[src/rtl/frac_shift_mult.sv]
// frac_shift_mult
// Sequential fractional multiplier: result = sum over i=0..7 of
// floor(A / 2^i) * B[7-i]. A is an 8-bit unsigned operand and B is an
// unsigned Q1.7 coefficient. One term is processed per cycle. The right
// shift is done by an external 8-bit logical shifter. This block drives
// the shifter's operand and shift amount and accumulates the result it
// returns in the same cycle.
//
// Ports:
//   clk        clock, rising edge
//   rst        synchronous, active-high reset
//   start      request; sampled only in IDLE or DONE
//   a_in       operand A, captured on the accepting edge
//   b_in       Q1.7 coefficient B, captured on the accepting edge
//   shift_a    registered copy of A, to the shifter
//   shift_i    current shift amount 0..7, to the shifter
//   shift_res  shifter result (shift_a >> shift_i), combinational
//   busy       high while accumulating (8 cycles)
//   done       one-cycle completion pulse
//   result     9-bit product, held until the next operation completes

module frac_shift_mult (
    input  logic       clk,
    input  logic       rst,
    input  logic       start,
    input  logic [7:0] a_in,
    input  logic [7:0] b_in,
    output logic [7:0] shift_a,
    output logic [2:0] shift_i,
    input  logic [7:0] shift_res,
    output logic       busy,
    output logic       done,
    output logic [8:0] result
);

    localparam logic [1:0] ST_IDLE = 2'd0;
    localparam logic [1:0] ST_RUN  = 2'd1;
    localparam logic [1:0] ST_DONE = 2'd2;

    logic [1:0] state_q,   state_d;
    logic [7:0] shift_a_q, shift_a_d;
    logic [2:0] shift_i_q, shift_i_d;
    logic [7:0] b_q,       b_d;
    logic [8:0] acc_q,     acc_d;
    logic [8:0] result_q,  result_d;

    // Coefficient bit weighting the current term: shift amount i pairs with
    // B[7-i], so the MSB (weight 1) uses the unshifted operand.
    logic       coef_bit;
    logic [8:0] acc_plus;

    assign coef_bit = b_q[3'd7 - shift_i_q];
    // Cannot overflow: the largest possible sum is 502.
    assign acc_plus = acc_q + {1'b0, shift_res};

    always_comb begin
        // NOTE: every variable gets a default before the case statement so
        // that no path leaves it unassigned, which would infer a latch.
        state_d   = state_q;
        shift_a_d = shift_a_q;
        shift_i_d = shift_i_q;
        b_d       = b_q;
        acc_d     = acc_q;
        result_d  = result_q;

        case (state_q)
            ST_IDLE, ST_DONE: begin
                if (start) begin
                    shift_a_d = a_in;
                    b_d       = b_in;
                    shift_i_d = 3'd0;
                    acc_d     = 9'd0;
                    state_d   = ST_RUN;
                end else begin
                    state_d   = ST_IDLE;
                end
            end
            ST_RUN: begin
                if (coef_bit) begin
                    acc_d = acc_plus;
                end
                if (shift_i_q == 3'd7) begin
                    // The last term is included, so publish acc_d and not acc_q.
                    result_d  = acc_d;
                    shift_i_d = 3'd0;
                    state_d   = ST_DONE;
                end else begin
                    shift_i_d = shift_i_q + 3'd1;
                end
            end
            default: begin
                state_d = ST_IDLE;
            end
        endcase
    end

    always_ff @(posedge clk) begin
        // NOTE: state registers use non-blocking assignments so that every
        // register samples the values from before the edge.
        if (rst) begin
            state_q   <= ST_IDLE;
            shift_a_q <= 8'd0;
            shift_i_q <= 3'd0;
            b_q       <= 8'd0;
            acc_q     <= 9'd0;
            result_q  <= 9'd0;
        end else begin
            state_q   <= state_d;
            shift_a_q <= shift_a_d;
            shift_i_q <= shift_i_d;
            b_q       <= b_d;
            acc_q     <= acc_d;
            result_q  <= result_d;
        end
    end

    assign shift_a = shift_a_q;
    assign shift_i = shift_i_q;
    assign busy    = (state_q == ST_RUN);
    assign done    = (state_q == ST_DONE);
    assign result  = result_q;

endmodule
[config.mk]
export PLATFORM = ihp-sg13g2
export DESIGN_NAME = frac_shift_mult
export DESIGN_NICKNAME = d
export VERILOG_FILES = /design/src/rtl/frac_shift_mult.sv
export SDC_FILE = /design/constraint.sdc
export NUM_CORES = 1
export LEC_CHECK = 0
export BUFFER_PORTS_ARGS = -buffer_cell sg13g2_buf_2
export CAP_MARGIN = 10
export CORE_UTILIZATION = 60
export DETAILED_ROUTE_END_ITERATION = 7
export GPL_TIMING_DRIVEN = 0
export PLACE_DENSITY = 0.84
export REMOVE_ABC_BUFFERS = 1
export SYNTH_ARGS = -nofsm -noshare
export SYNTH_HDL_FRONTEND = slang
export SYNTH_SLANG_ARGS = --single-unit
[constraint.sdc]
create_clock -name clk -period 3.05 [get_ports clk]
set_input_delay 0.305 -clock clk [delete_from_list [all_inputs] [get_ports clk]]
set_output_delay 0.305 -clock clk [all_outputs]
set_load 0.01 [all_outputs]
**After elaboration in Yosys (flattened, before gate mapping)**

Index checks and enable logic that the tools add are counted.
Widths: inputs -> output; s select.

- Add/sub/neg operators: 3
- Magnitude comparators: 1
- Eq/ne operators: 5
- Multiplexer cells: 11
- Reductions and logical operators: 6

Operators by type and width:

| operator | number |
|---|---|
| $mux 9 | 2 |
| $pmux 9 s2 | 1 |
| $add 9x8->9 | 1 |
| $mux 3 | 2 |
| $pmux 3 s2 | 1 |
| $reduce_and 2->1 | 3 |
| $lt 3x4->1 const B | 1 |
| $pmux 2 s2 | 1 |
| $add 3x1->3 const B | 1 |
| $bmux 1 s3 | 1 |
| $eq 3x3->1 const B | 1 |
| $sub 3x3->3 const A | 1 |
| $eq 2x1->1 const B | 1 |
| $eq 2x2->1 const B | 1 |
| $logic_not 2->1 | 1 |
| $mux 1 | 2 |
| $mux 2 | 1 |
| $ne 2x1->1 const B | 1 |
| $ne 2x2->1 const B | 1 |
| $reduce_bool 2->1 | 1 |
| $reduce_or 2->1 | 1 |

- Register bits after elaboration: 39
- Bits of input ports: 27
- Output and inout bits: 22
- Logic and storage cells: 32

**Depth between registers and ports, before layout**

Gate-level depths: netlist (run 1).

- Depth in word-level cells: 5
- Gate-level depth with buffers: 9

**Worst setup path after synthesis (run 1)**

No wires, ideal clock.

- Path type: input -> register
- Start point: input shift_res[1]
- End point: register acc_q[8]
- Arrival time: 1.280 ns
- Required time: 2.922 ns
- Path slack: 1.643 ns
- Cell stages on the path: 7
- Path buffers: 0
- Cell sequence: a22oi_1 or2_1 a221oi_1 a21oi_2 o21ai_1 or4_1 nand3_1

- Word-level cells in the longest chain between the ends: 3

Ends and longest elaborated chain:

| what | RTL line | text |
|---|---|---|
| start, declared | 30 | `input logic [7:0] shift_res,` |
| $add 9x8->9 | 54 | `assign acc_plus = acc_q + {1'b0, shift_res};` |
| $mux 9 | 79 | `if (coef_bit) begin` |
| $pmux 9 s2 | 66 | `case (state_q)` |
| end signal, assigned | 105 | `acc_q <= 9'd0;` |
| end signal, assigned | 112 | `acc_q <= acc_d;` |
| end, declared | 44 | `logic [8:0] acc_q, acc_d;` |

Every way passes these cells.
A chain may end at the register's enable or synchronous reset.

**Worst setup path after layout (run 1)**

- Start point: register shift_i_q[0] (netlist: shift_i[0])
- End point: register acc_q[8]

- Word-level cells in the longest chain between the ends: 5

Ends and longest elaborated chain:

| what | RTL line | text |
|---|---|---|
| start, declared | 42 | `logic [2:0] shift_i_q, shift_i_d;` |
| start signal, assigned | 110 | `shift_i_q <= shift_i_d;` |
| $sub 3x3->3 | 52 | `assign coef_bit = b_q[3'd7 - shift_i_q];` |
| $bmux 1 s3 | 52 |  |
| $mux 1 (not written as such) | 52 |  |
| $mux 9 | 79 |  |
| $pmux 9 s2 | 66 |  |

Every way passes these cells. The select of a mux whose other input is x is not followed.

==> results of run 1 <==
==> registers in the layout (all words and copies together), names as in the netlist <==
name,cells
result,9
acc_q,9
state_q,2
shift_a,8
shift_i,3
b_q,8
==> area by class of cell <==
type	count	area [µm²]
clock buffer	9	131
clock inverter	1	5.44
fill	304	1530
inverter	11	59.9
multi-input combinational	217	2070
sequential	39	1910
tie	39	283
timing repair buffer	72	610
==> per-stage QoR <==
stage	cells	hold WS (ns)	total power [W]	area, µm²
after floorplan	306	0.271	0.000781	4320
after global placement	354	0.283	0.000818	4760
after detailed placement	378	0.289	0.000830	4930
after CTS	388	0.254	0.00104	5070
after global routing	388	0.248	0.00108	5070
final	388	0.261	0.00104	5070
==> power by group <==
group | internal, W | switching, W | total (W)
clock | 0.000109 | 0.000110 | 0.000219
combinational | 0.0000413 | 0.0000662 | 0.000108
sequential | 0.000710 | 0.00000642 | 0.000717
==> synthesized netlist by cell type <==
cell type,instances,area [µm²]
nand2_1,41,298
a21oi_1,40,363
dfrbpq_1,39,1910
nor2_1,24,174
nand3_1,21,191
o21ai_1,17,154
nor3_1,16,145
buf_1,14,102
inv_1,11,59.9
or2_1,7,63.5
xnor2_1,7,102
a21o_1,6,76.2
a221oi_1,5,72.6
and2_1,5,45.4
a22oi_1,3,32.5
and3_1,3,38.1
buf_2,3,27.2
nand3b_1,3,38.1
nand4_1,3,32.7
nor2b_1,3,27.2
mux4_1,2,76.2
nand2b_1,2,18.1
nor4_1,2,21.8
or3_1,2,25.4
or4_1,2,29.0
xor2_1,2,29.0
a21oi_2,1,14.5
tiehi,1,7.26
==> final timing paths <==
check | start | endpoint | slack (ns) | depth (start not counted)
worst max-delay path | shift_i[0] | acc_q[8] | 1.46 | 9
worst min-delay path | b_in[3] | b_q[3] | 0.26 | 3
worst max register to register | shift_i[0] | acc_q[8] | 1.46 | 9
worst min register to register | shift_a[2] | shift_a[2] | 0.30 | 2
==> routing by layer <==
metal	up-vias	GRT usage [%]	routed length (µm)
Metal2	995	23.5	4820
Metal3	63	12.1	3390
Metal4	2	0	260
Metal1	1193	-	-
Metal5	-	0	15
==> cell families (layout without fill, tap and decap cells) <==
kind of cell,Yosys count,in the layout,synth area share (%)
other,1,39,0.174
multiplexers,2,2,1.83
XOR/XNOR,9,9,3.13
AO/OA/AOI/OAI,72,72,17.1
buffers and inverters,28,93,4.52
AND/OR/NAND/NOR,134,134,27.5
flip-flops,39,39,45.8
==> critical path, delay by kind of cell (launching register included) <==
family / cells / cell delay [ns]
flops: 1 / 0.19
simple gates: 4 / 0.44
buf+inv: 2 / 0.37
compound gates: 2 / 0.26
mux: 1 / 0.20
==> impl_metrics.csv, run 1 <==
group,metric,value,unit
outcome,status,"completed",
layout,layout-drive-gt1-share,14.9,%
clocking,ctsHoldBuffers,0,
worst_setup_path,critPathKind,"reg -> reg",
power,p_leak,119,nW
clocking,cts.clk_slew.worst_paths,0.04,ns
floorplanning,fp.dieW,118,µm
layout,utilization,76.9,%
drt,first_iter_violations,125,
clocking,postCtsResizedCells,0,
floorplanning,die_h,118,µm
worst_setup_path,slowest_delay,0.20,ns
sta,skew,0.00721,ns
layout,area_delta_synth_final,21.4,%
worst_setup_path,crit_path_start_kind,"register",
clocking,htree_num_levels,3,
clocking,cts_root_buf,"buf_4",
clocking,clock_latency,0.21,ns
place,gp_congestion,0.489,
worst_setup_path,cpMaxStageDelayCell,"mux4_1",
drt,drc,0,
drt,vias_per_cell,5.81,
clocking,cts_max_path_buffers,2,
worst_setup_path,crit_chain,"buf_1, mux4_1, and2_1, a21o_1, buf_1, nand3_1, o21ai_1, or4_1, nand3_1",
floorplanning,core,6590,µm²
sta,rsz0062_at_grt,"no",
clocking,tritoncts,"done",
sta,setup_violations,0,
floorplanning,dieArea,14000,µm²
layout,antenna_cells,0,
logic_synthesis,synth_warnings,1,
drt,postRouteAntennaNets,0,
worst_setup_path,worstSetupEndpointType,"register",
sta,timing.max_slew.rel_slack,85.0,%
sta,period_needed,1.59,ns
grt,grt.total_usage,8.55,%
power,ir_drop,1.53,mV
worst_hold_path,hold_class,"in -> reg",
layout,layout_commonest_cell,"buf_2",
sta,tightest_slew,0.376,ns
sta,tns,0,ns
sta,final-hold-violation-count,0,
grt,antenna_found_initial,0,
logic_synthesis,avgSynthCellArea,14.6,µm²
drt,via_count,2253,
layout,nNetsFinal,416,
worst_setup_path,crit_arrival,1.68,ns
flow_run,cap_violations,0,
sta,timing.final.ws_setup,1.46,ns
logic_synthesis,syn_area,4170,µm²
logic_synthesis,synth-seq-cells,39,
grt,grt_pass1_vias,2224,
layout,final_cell_mix,"buf_2, nand2_1, a21oi_1",
sta,drv_slew,0,
logic_synthesis,syn_inst,285,
clocking,postCtsSetupBuffers,0,
sta,drv_fanout,0,
grt,grt_max_degree,9,
clocking,numCtsBuffers,9,
drt,wl,8.49,mm
worst_setup_path,path_max_fanout,8,
place,post-place-ws,1.39,ns
logic_synthesis,yosys.cell_types.count,28,
floorplanning,rows,21,
floorplanning,tapCellCount,0,
place,hpwl,6.78,mm
drt,first_pass_iters,5,
floorplanning,initial_core_util,63.3,%
clocking,clkSinkCount,39,
drt,wire_per_inst,21.9,µm
floorplanning,ios,49,
place,portBuffers,48,
worst_setup_path,cp_data_required_time,3.14,ns
logic_synthesis,synth_seq_area_share,45.8,%
sta,max_freq,629,MHz
grt,grt_pass1_wl,13.5,mm
power,p_per_area,206,nW/µm²
grt,grt_overflow_total,0,
sta,fin_crit_sh,52.2,%
No activity file was read; power rests on OpenSTA's default activity.
==> run 2, diff against run 1 <==
--- a/config.mk
+++ b/config.mk
@@ -5,12 +5,13 @@
 export SDC_FILE = /design/constraint.sdc
 export NUM_CORES = 1
 export LEC_CHECK = 0
+export ABC_AREA = 1
 export BUFFER_PORTS_ARGS = -buffer_cell sg13g2_buf_2
 export CAP_MARGIN = 10
-export CORE_UTILIZATION = 60
+export CORE_UTILIZATION = 49
 export DETAILED_ROUTE_END_ITERATION = 7
 export GPL_TIMING_DRIVEN = 0
-export PLACE_DENSITY = 0.84
+export PLACE_DENSITY = 0.74
 export REMOVE_ABC_BUFFERS = 1
 export SYNTH_ARGS = -nofsm -noshare
 export SYNTH_HDL_FRONTEND = slang
==> constraint.sdc (replaced) <==
create_clock -name clk -period 1.45 [get_ports clk]
set_input_delay 0.145 -clock clk [delete_from_list [all_inputs] [get_ports clk]]
set_output_delay 0.145 -clock clk [all_outputs]
set_load 0.01 [all_outputs]
==> impl_metrics.csv, run 2 <==
group,metric,value,unit
outcome,status,"completed",
clocking,clkSinkCount,39,
floorplanning,fp.dieW,121,µm
power,switching_share,18.5,%
sta,tns,0,ns
place,hpwl,5.75,mm
worst_setup_path,rr_worst_depth,17,
layout,layout_commonest_cell,"buf_2",
layout,layout-drive-gt1-share,22.7,%
grt,grt_pass1_wl,11.0,mm
floorplanning,initial_core_util,51.0,%
logic_synthesis,synth_ff_type,"dfrbpq_1",
worst_setup_path,reg2reg_from,"acc_q[2]",
worst_hold_path,worstHoldEndpoint,"shift_a[6]",
sta,max_freq,722,MHz
worst_setup_path,critPathKind,"reg -> reg",
sta,period_needed,1.39,ns
worst_hold_path,worstHoldStart,"a_in[6]",
sta,tightest_slew,0.185,ns
grt,grt_overflow_total,0,
layout,area_delta_synth_final,27.1,%
drt,vias_per_cell,5.01,
floorplanning,rows,22,
clocking,numCtsBuffers,9,
logic_synthesis,synth_top_area_share,52.4,%
floorplanning,tapCellCount,0,
layout,nNetsFinal,381,
floorplanning,core,7150,µm²
sta,skew,0.00404,ns
worst_setup_path,crit_path_start_kind,"register",
power,p_comb_share,12.6,%
drt,first_iter_violations,75,
worst_hold_path,hold_class,"in -> reg",
logic_synthesis,yosys-top-cells-count,"a21oi_1, dfrbpq_1, inv_1, o21ai_1, nand2_1",
sta,timing.max_slew.rel_slack,92.6,%
worst_hold_path,hold-path-cell-count,3,
clocking,cts_root_buf,"buf_4",
grt,antenna_found_initial,0,
logic_synthesis,avgSynthCellArea,15.2,µm²
place,portBuffers,48,
drt,first_pass_iters,4,
grt,grt_pass1_vias,1817,
logic_synthesis,synth_warnings,1,
clocking,cts.clk_slew.worst_paths,0.04,ns
logic_synthesis,synth_seq_area_share,52.4,%
grt,grt_max_degree,9,
logic_synthesis,ys_top_cells_by_area,"dfrbpq_1, a21oi_1, o21ai_1, nand2_1, inv_1",
place,post-place-ws,-0.0386,ns
sta,drv_slew,0,
worst_setup_path,worstSetupEndpointType,"register",
place,gp_congestion,0.473,
sta,fin_crit_sh,95.5,%
power,ir_drop,3.92,mV
floorplanning,die_h,121,µm
clocking,clock_latency,0.22,ns
drt,wirelength_metal2,3.99,mm
drt,postRouteAntennaNets,0,
clocking,tritoncts,"done",
clocking,ctsHoldBuffers,0,
power,fin_total_pwr,0.00231,W
logic_synthesis,yosysMostFrequentCell,"a21oi_1",
logic_synthesis,yosysTopAreaCell,"dfrbpq_1",
sta,setup_violations,0,
layout,final_cell_mix,"buf_2, a21oi_1, tiehi",
power,p_leak,173,nW
logic_synthesis,syn_inst,240,
clocking,cts_max_path_buffers,2,
power,switching_power,0.000427,W
floorplanning,ios,49,
drt,wire_per_inst,20.1,µm
worst_setup_path,path_max_fanout,4,
sta,final-hold-violation-count,0,
power,seqPwrFrac,67.6,%
sta,timing.final.ws_setup,0.0647,ns
worst_setup_path,crit_arrival,1.48,ns
grt,grt.total_usage,6.82,%
floorplanning,dieArea,14700,µm²
worst_setup_path,rrSetupSlack,0.06,ns
power,clkPwrFrac,19.8,%
sta,drv_fanout,0,
layout,antenna_cells,0,
power,p_int,0.00188,W
power,p_per_area,499,nW/µm²
drt,wl_metal4,215,µm
logic_synthesis,synth-seq-cells,39,
drt,via_count,1768,
drt,drc,0,
logic_synthesis,yosys.cell_types.count,20,
worst_setup_path,cp_data_required_time,1.54,ns
logic_synthesis,syn_area,3650,µm²
flow_run,cap_violations,0,
drt,routed-wl-metal3,2.86,mm
drt,wl,7.08,mm
sta,rsz0062_at_grt,"yes",
clocking,htree_num_levels,3,
worst_setup_path,r2r_end,"acc_q[8]",
[run 2: cell count changes after synthesis, sizes merged, moves of 5 or more]
cell,delta
inv,+18
nor2,-17
nor3,-15
o21ai,+12
buf,-8
nand2b,+7
nand3,-7
a21o,-6
and2,-5
or2,-5
[run 2: per-layer routing]
metal	up-vias	share of wire (%)	track usage, %
Metal5	-	0.21	0
Metal4	5	3.0	0
Metal1	1013	-	-
Metal3	29	40	10.6
Metal2	721	56	17.4
[run 2: power groups by stage]
| stage | combinational, W | sequential, W | clock, W |
|---|---|---|---|
| after floorplan | 0.000153 | 0.00158 | 0 |
| after global placement | 0.000255 | 0.00158 | 0 |
| after detailed placement | 0.000285 | 0.00158 | 0 |
| after CTS | 0.000288 | 0.00156 | 0.000473 |
| after global routing | 0.000330 | 0.00157 | 0.000510 |
| final | 0.000292 | 0.00156 | 0.000457 |
[run 2: cell type report]
class | instances | area [µm²]
Inverter | 29 | 160
Clock inverter | 1 | 5.44
Tie cell | 39 | 283
Sequential cell | 39 | 1910
Timing Repair Buffer | 74 | 630
Multi-Input combinational cell | 162 | 1510
Clock buffer | 9 | 131
Fill cell | 398 | 2510
[run 2: cells by family (layout without fill, tap and decap cells)]
group                  count (synthesis)  after routing  synth area share (%)
buffers and inverters                 38            113                  6.12
flip-flops                            39             39                  52.4
AND/OR/NAND/NOR                       78             78                  18.6
AO/OA/AOI/OAI                         74             74                  18.7
XOR/XNOR                              10             10                  3.98
other                                  1             39                 0.199
[run 2: worst max path at each step]
stage | from | to | cells past startpoint
2_1_floorplan | shift_i[0] | acc_q[0] | 10
3_3_place_gp | state_q[0] | shift_i[2] | 6
3_5_place_dp | shift_i[0] | acc_q[0] | 12
4_1_cts | acc_q[0] | acc_q[8] | 18
5_1_grt | acc_q[2] | acc_q[8] | 17
6_report | acc_q[2] | acc_q[8] | 17
[run 2: through the flow]
stage	hold WS (ns)	util, %	instances	cell area (µm²)
after floorplan	0.198	-	269	3860
after global placement	0.275	60.1	317	4290
after detailed placement	0.282	62.0	336	4430
after CTS	0.116	63.9	346	4570
after global routing	0.110	64.9	353	4630
final	0.127	64.9	353	4630
[run 2: repair_timing]
item,CTS,global route
gates resized for setup,2,6
setup buffers,0,7
pin swaps,1,4
setup endpoints to repair,3,17
[run 2: critical path, cell delays in order, from the launching register on]
cell and delay [ns]:
dfrbpq_1 0.23, xor2_1 0.17, nand2_1 0.09, nand2_2 0.05
nand2_2 0.05, nand2_2 0.04, nand2_2 0.06, nand2_2 0.05
nand2_2 0.06, nand2_2 0.04, nand2_2 0.05, nand2_2 0.05
nand2_2 0.05, nand2_2 0.04, nand2_2 0.05, nand2_2 0.03
nand3_1 0.07, a21oi_1 0.08
==> run 3, diff against run 2 <==
--- a/config.mk
+++ b/config.mk
@@ -8,10 +8,10 @@
 export ABC_AREA = 1
 export BUFFER_PORTS_ARGS = -buffer_cell sg13g2_buf_2
 export CAP_MARGIN = 10
-export CORE_UTILIZATION = 49
+export CORE_UTILIZATION = 45
 export DETAILED_ROUTE_END_ITERATION = 7
 export GPL_TIMING_DRIVEN = 0
-export PLACE_DENSITY = 0.74
+export PLACE_DENSITY = 0.69
 export REMOVE_ABC_BUFFERS = 1
 export SYNTH_ARGS = -nofsm -noshare
 export SYNTH_HDL_FRONTEND = slang
==> impl_metrics.csv, run 3 (synthesis gave the netlist of run 2 again) <==
group,metric,value,unit
grt,grt_pass1_wl,11.1,mm
grt,grt_pass1_vias,1816,
clocking,cts_max_path_buffers,2,
worst_setup_path,r2r_end,"acc_q[8]",
place,gp_congestion,0.473,
worst_setup_path,crit_chain,"xor2_1, nand2_1, nand2_2, nand2_2, nand2_2, nand2_2, nand2_2, nand2_2, nand2_2, nand2_2, nand2_2, nand2_2, nand2_2, nand2_2, nand2_2, nand3_1, a21oi_1",
layout,area_delta_synth_final,27.6,%
worst_setup_path,worstSetupEndpointType,"register",
worst_setup_path,crit_arrival,1.54,ns
grt,grt_max_degree,9,
flow_run,cap_violations,0,
sta,timing.max_slew.rel_slack,92.5,%
worst_setup_path,crit_path_start_kind,"register",
worst_setup_path,critPathBufInv,0,
sta,drv_slew,0,
clocking,tritoncts,"done",
floorplanning,core,7760,µm²
worst_setup_path,path_max_fanout,4,
sta,final-hold-violation-count,0,
layout,final_cell_mix,"buf_2, a21oi_1, tiehi",
layout,postLayoutCellArea,4650,µm²
sta,tns,0,ns
worst_setup_path,slowest_delay,0.22,ns
layout,antenna_cells,0,
grt,antenna_found_initial,0,
place,post_dp_cell_area,4420,µm²
worst_setup_path,cpMaxStageDelayCell,"dfrbpq_1",
floorplanning,dieArea,15600,µm²
drt,wl,7.02,mm
worst_setup_path,rrSetupSlack,0.01,ns
worst_setup_path,critPathTopFamily,"simple AND/OR/NAND/NOR gates",
drt,wirelength_metal2,3.92,mm
sta,fin_crit_sh,99.0,%
worst_setup_path,critPathKind,"reg -> reg",
layout,nNetsFinal,382,
worst_setup_path,worstSetupPathDepth,17,
floorplanning,die_h,125,µm
worst_setup_path,rr_worst_depth,17,
floorplanning,initial_core_util,47.0,%
sta,skew,0.00433,ns
outcome,status,"completed",
power,p_per_area,502,nW/µm²
drt,first_iter_violations,101,
drt,vias_per_cell,5.12,
worst_setup_path,cp_data_required_time,1.55,ns
sta,max_freq,696,MHz
clocking,numCtsBuffers,9,
worst_setup_path,reg2reg_from,"acc_q[2]",
floorplanning,ios,49,
drt,routed-wl-metal3,2.97,mm
clocking,clkSinkCount,39,
sta,rsz0062_at_grt,"yes",
worst_hold_path,hold_class,"in -> reg",
clocking,cts.clk_slew.worst_paths,0.04,ns
clocking,clock_latency,0.23,ns
clocking,htree_num_levels,3,
sta,drv_fanout,0,
worst_hold_path,worstHoldEndpoint,"shift_a[5]",
place,dp_cells,335,
floorplanning,tapCellCount,0,
power,p_leak,208,nW
layout,layout_commonest_cell,"buf_2",
drt,postRouteAntennaNets,0,
layout,finalNonFillerCells,354,
clocking,cts_root_buf,"buf_4",
grt,grt_overflow_total,0,
drt,wl_metal4,123,µm
worst_hold_path,worstHoldStart,"a_in[5]",
worst_hold_path,hold-path-cell-count,3,
worst_setup_path,cp_common_cell,"nand2_2",
clocking,ctsHoldBuffers,0,
sta,setup_violations,0,
drt,drc,0,
sta,period_needed,1.44,ns
floorplanning,fp.dieW,125,µm
layout,layout-drive-gt1-share,23.2,%
floorplanning,rows,23,
drt,via_count,1811,
power,ir_drop,4.18,mV
power,fin_total_pwr,0.00233,W
place,portBuffers,48,
place,hpwl,5.36,mm
sta,tightest_slew,0.189,ns
drt,wire_per_inst,19.8,µm
grt,grt.total_usage,6.56,%
drt,first_pass_iters,4,
## run 3: changes by cell type in the layout (fill, tap and decap cells not counted)
cell | before | now
nor2_2 | 1 | 2
a21oi_1 | 41 | 40
nand2_2 | 16 | 17
buf_2 | 51 | 50
nand2_1 | 26 | 25
a21oi_2 | 0 | 1
buf_1 | 23 | 25
nor2_1 | 6 | 5
## run 3: worst min-delay path, delay by kind of cell
| kind | cells | cell delay [ns] |
|---|---|---|
| compound gates | 2 | 0.11 |
| buf+inv | 1 | 0.06 |
## run 3: area by class of cell
cell class	instances	area (µm²)
Clock inverter	1	5.44
Multi-Input combinational cell	162	1520
Timing Repair Buffer	75	635
Clock buffer	9	131
Inverter	29	160
Tie cell	39	283
Fill cell	471	3110
Sequential cell	39	1910
## run 3: worst max-delay path by stage
stage,to,start,slack [ns]
6_report,acc_q[8],acc_q[2],0.01
4_1_cts,acc_q[8],acc_q[0],0.02
2_1_floorplan,acc_q[0],shift_i[0],0.16
3_5_place_dp,acc_q[0],shift_i[0],-0.16
5_1_grt,acc_q[8],acc_q[2],-0.13
3_3_place_gp,shift_i[2],state_q[0],-0.17
## run 3: metal layers
metal / global-route usage [%] / part of all wire [%] / up-vias
Metal1: - / - / 1011
Metal5: 0 / 0.27 / -
Metal3: 9.79 / 42 / 25
Metal2: 17.4 / 56 / 773
Metal4: 0 / 1.8 / 2
## run 3: power by group
group | switching, W | total [W] | internal (W)
Combinational | 0.000177 | 0.000294 | 0.000118
Clock | 0.000250 | 0.000479 | 0.000230
Sequential | 0.0000234 | 0.00156 | 0.00154
Total | 0.000450 | 0.00233 | 0.00188
## run 3: through the flow
step | hold slack [ns] | utilization, % | worst slack, ns
6_report | 0.118 | 59.9 | 0.0139
5_1_grt | 0.0973 | 59.9 | -0.128
4_1_cts | 0.109 | 58.9 | 0.0196
3_5_place_dp | 0.278 | 57.0 | -0.159
3_3_place_gp | 0.275 | 55.3 | -0.169
2_1_floorplan | 0.198 | - | 0.159
## run 3: repair_timing
| item | CTS | global route |
|---|---|---|
| resized for setup | 4 | 6 |
| cloned | 0 | 0 |
| endpoints found under the setup margin | 12 | 15 |
| pin swaps | 1 | 3 |
| setup buffers | 1 | 9 |
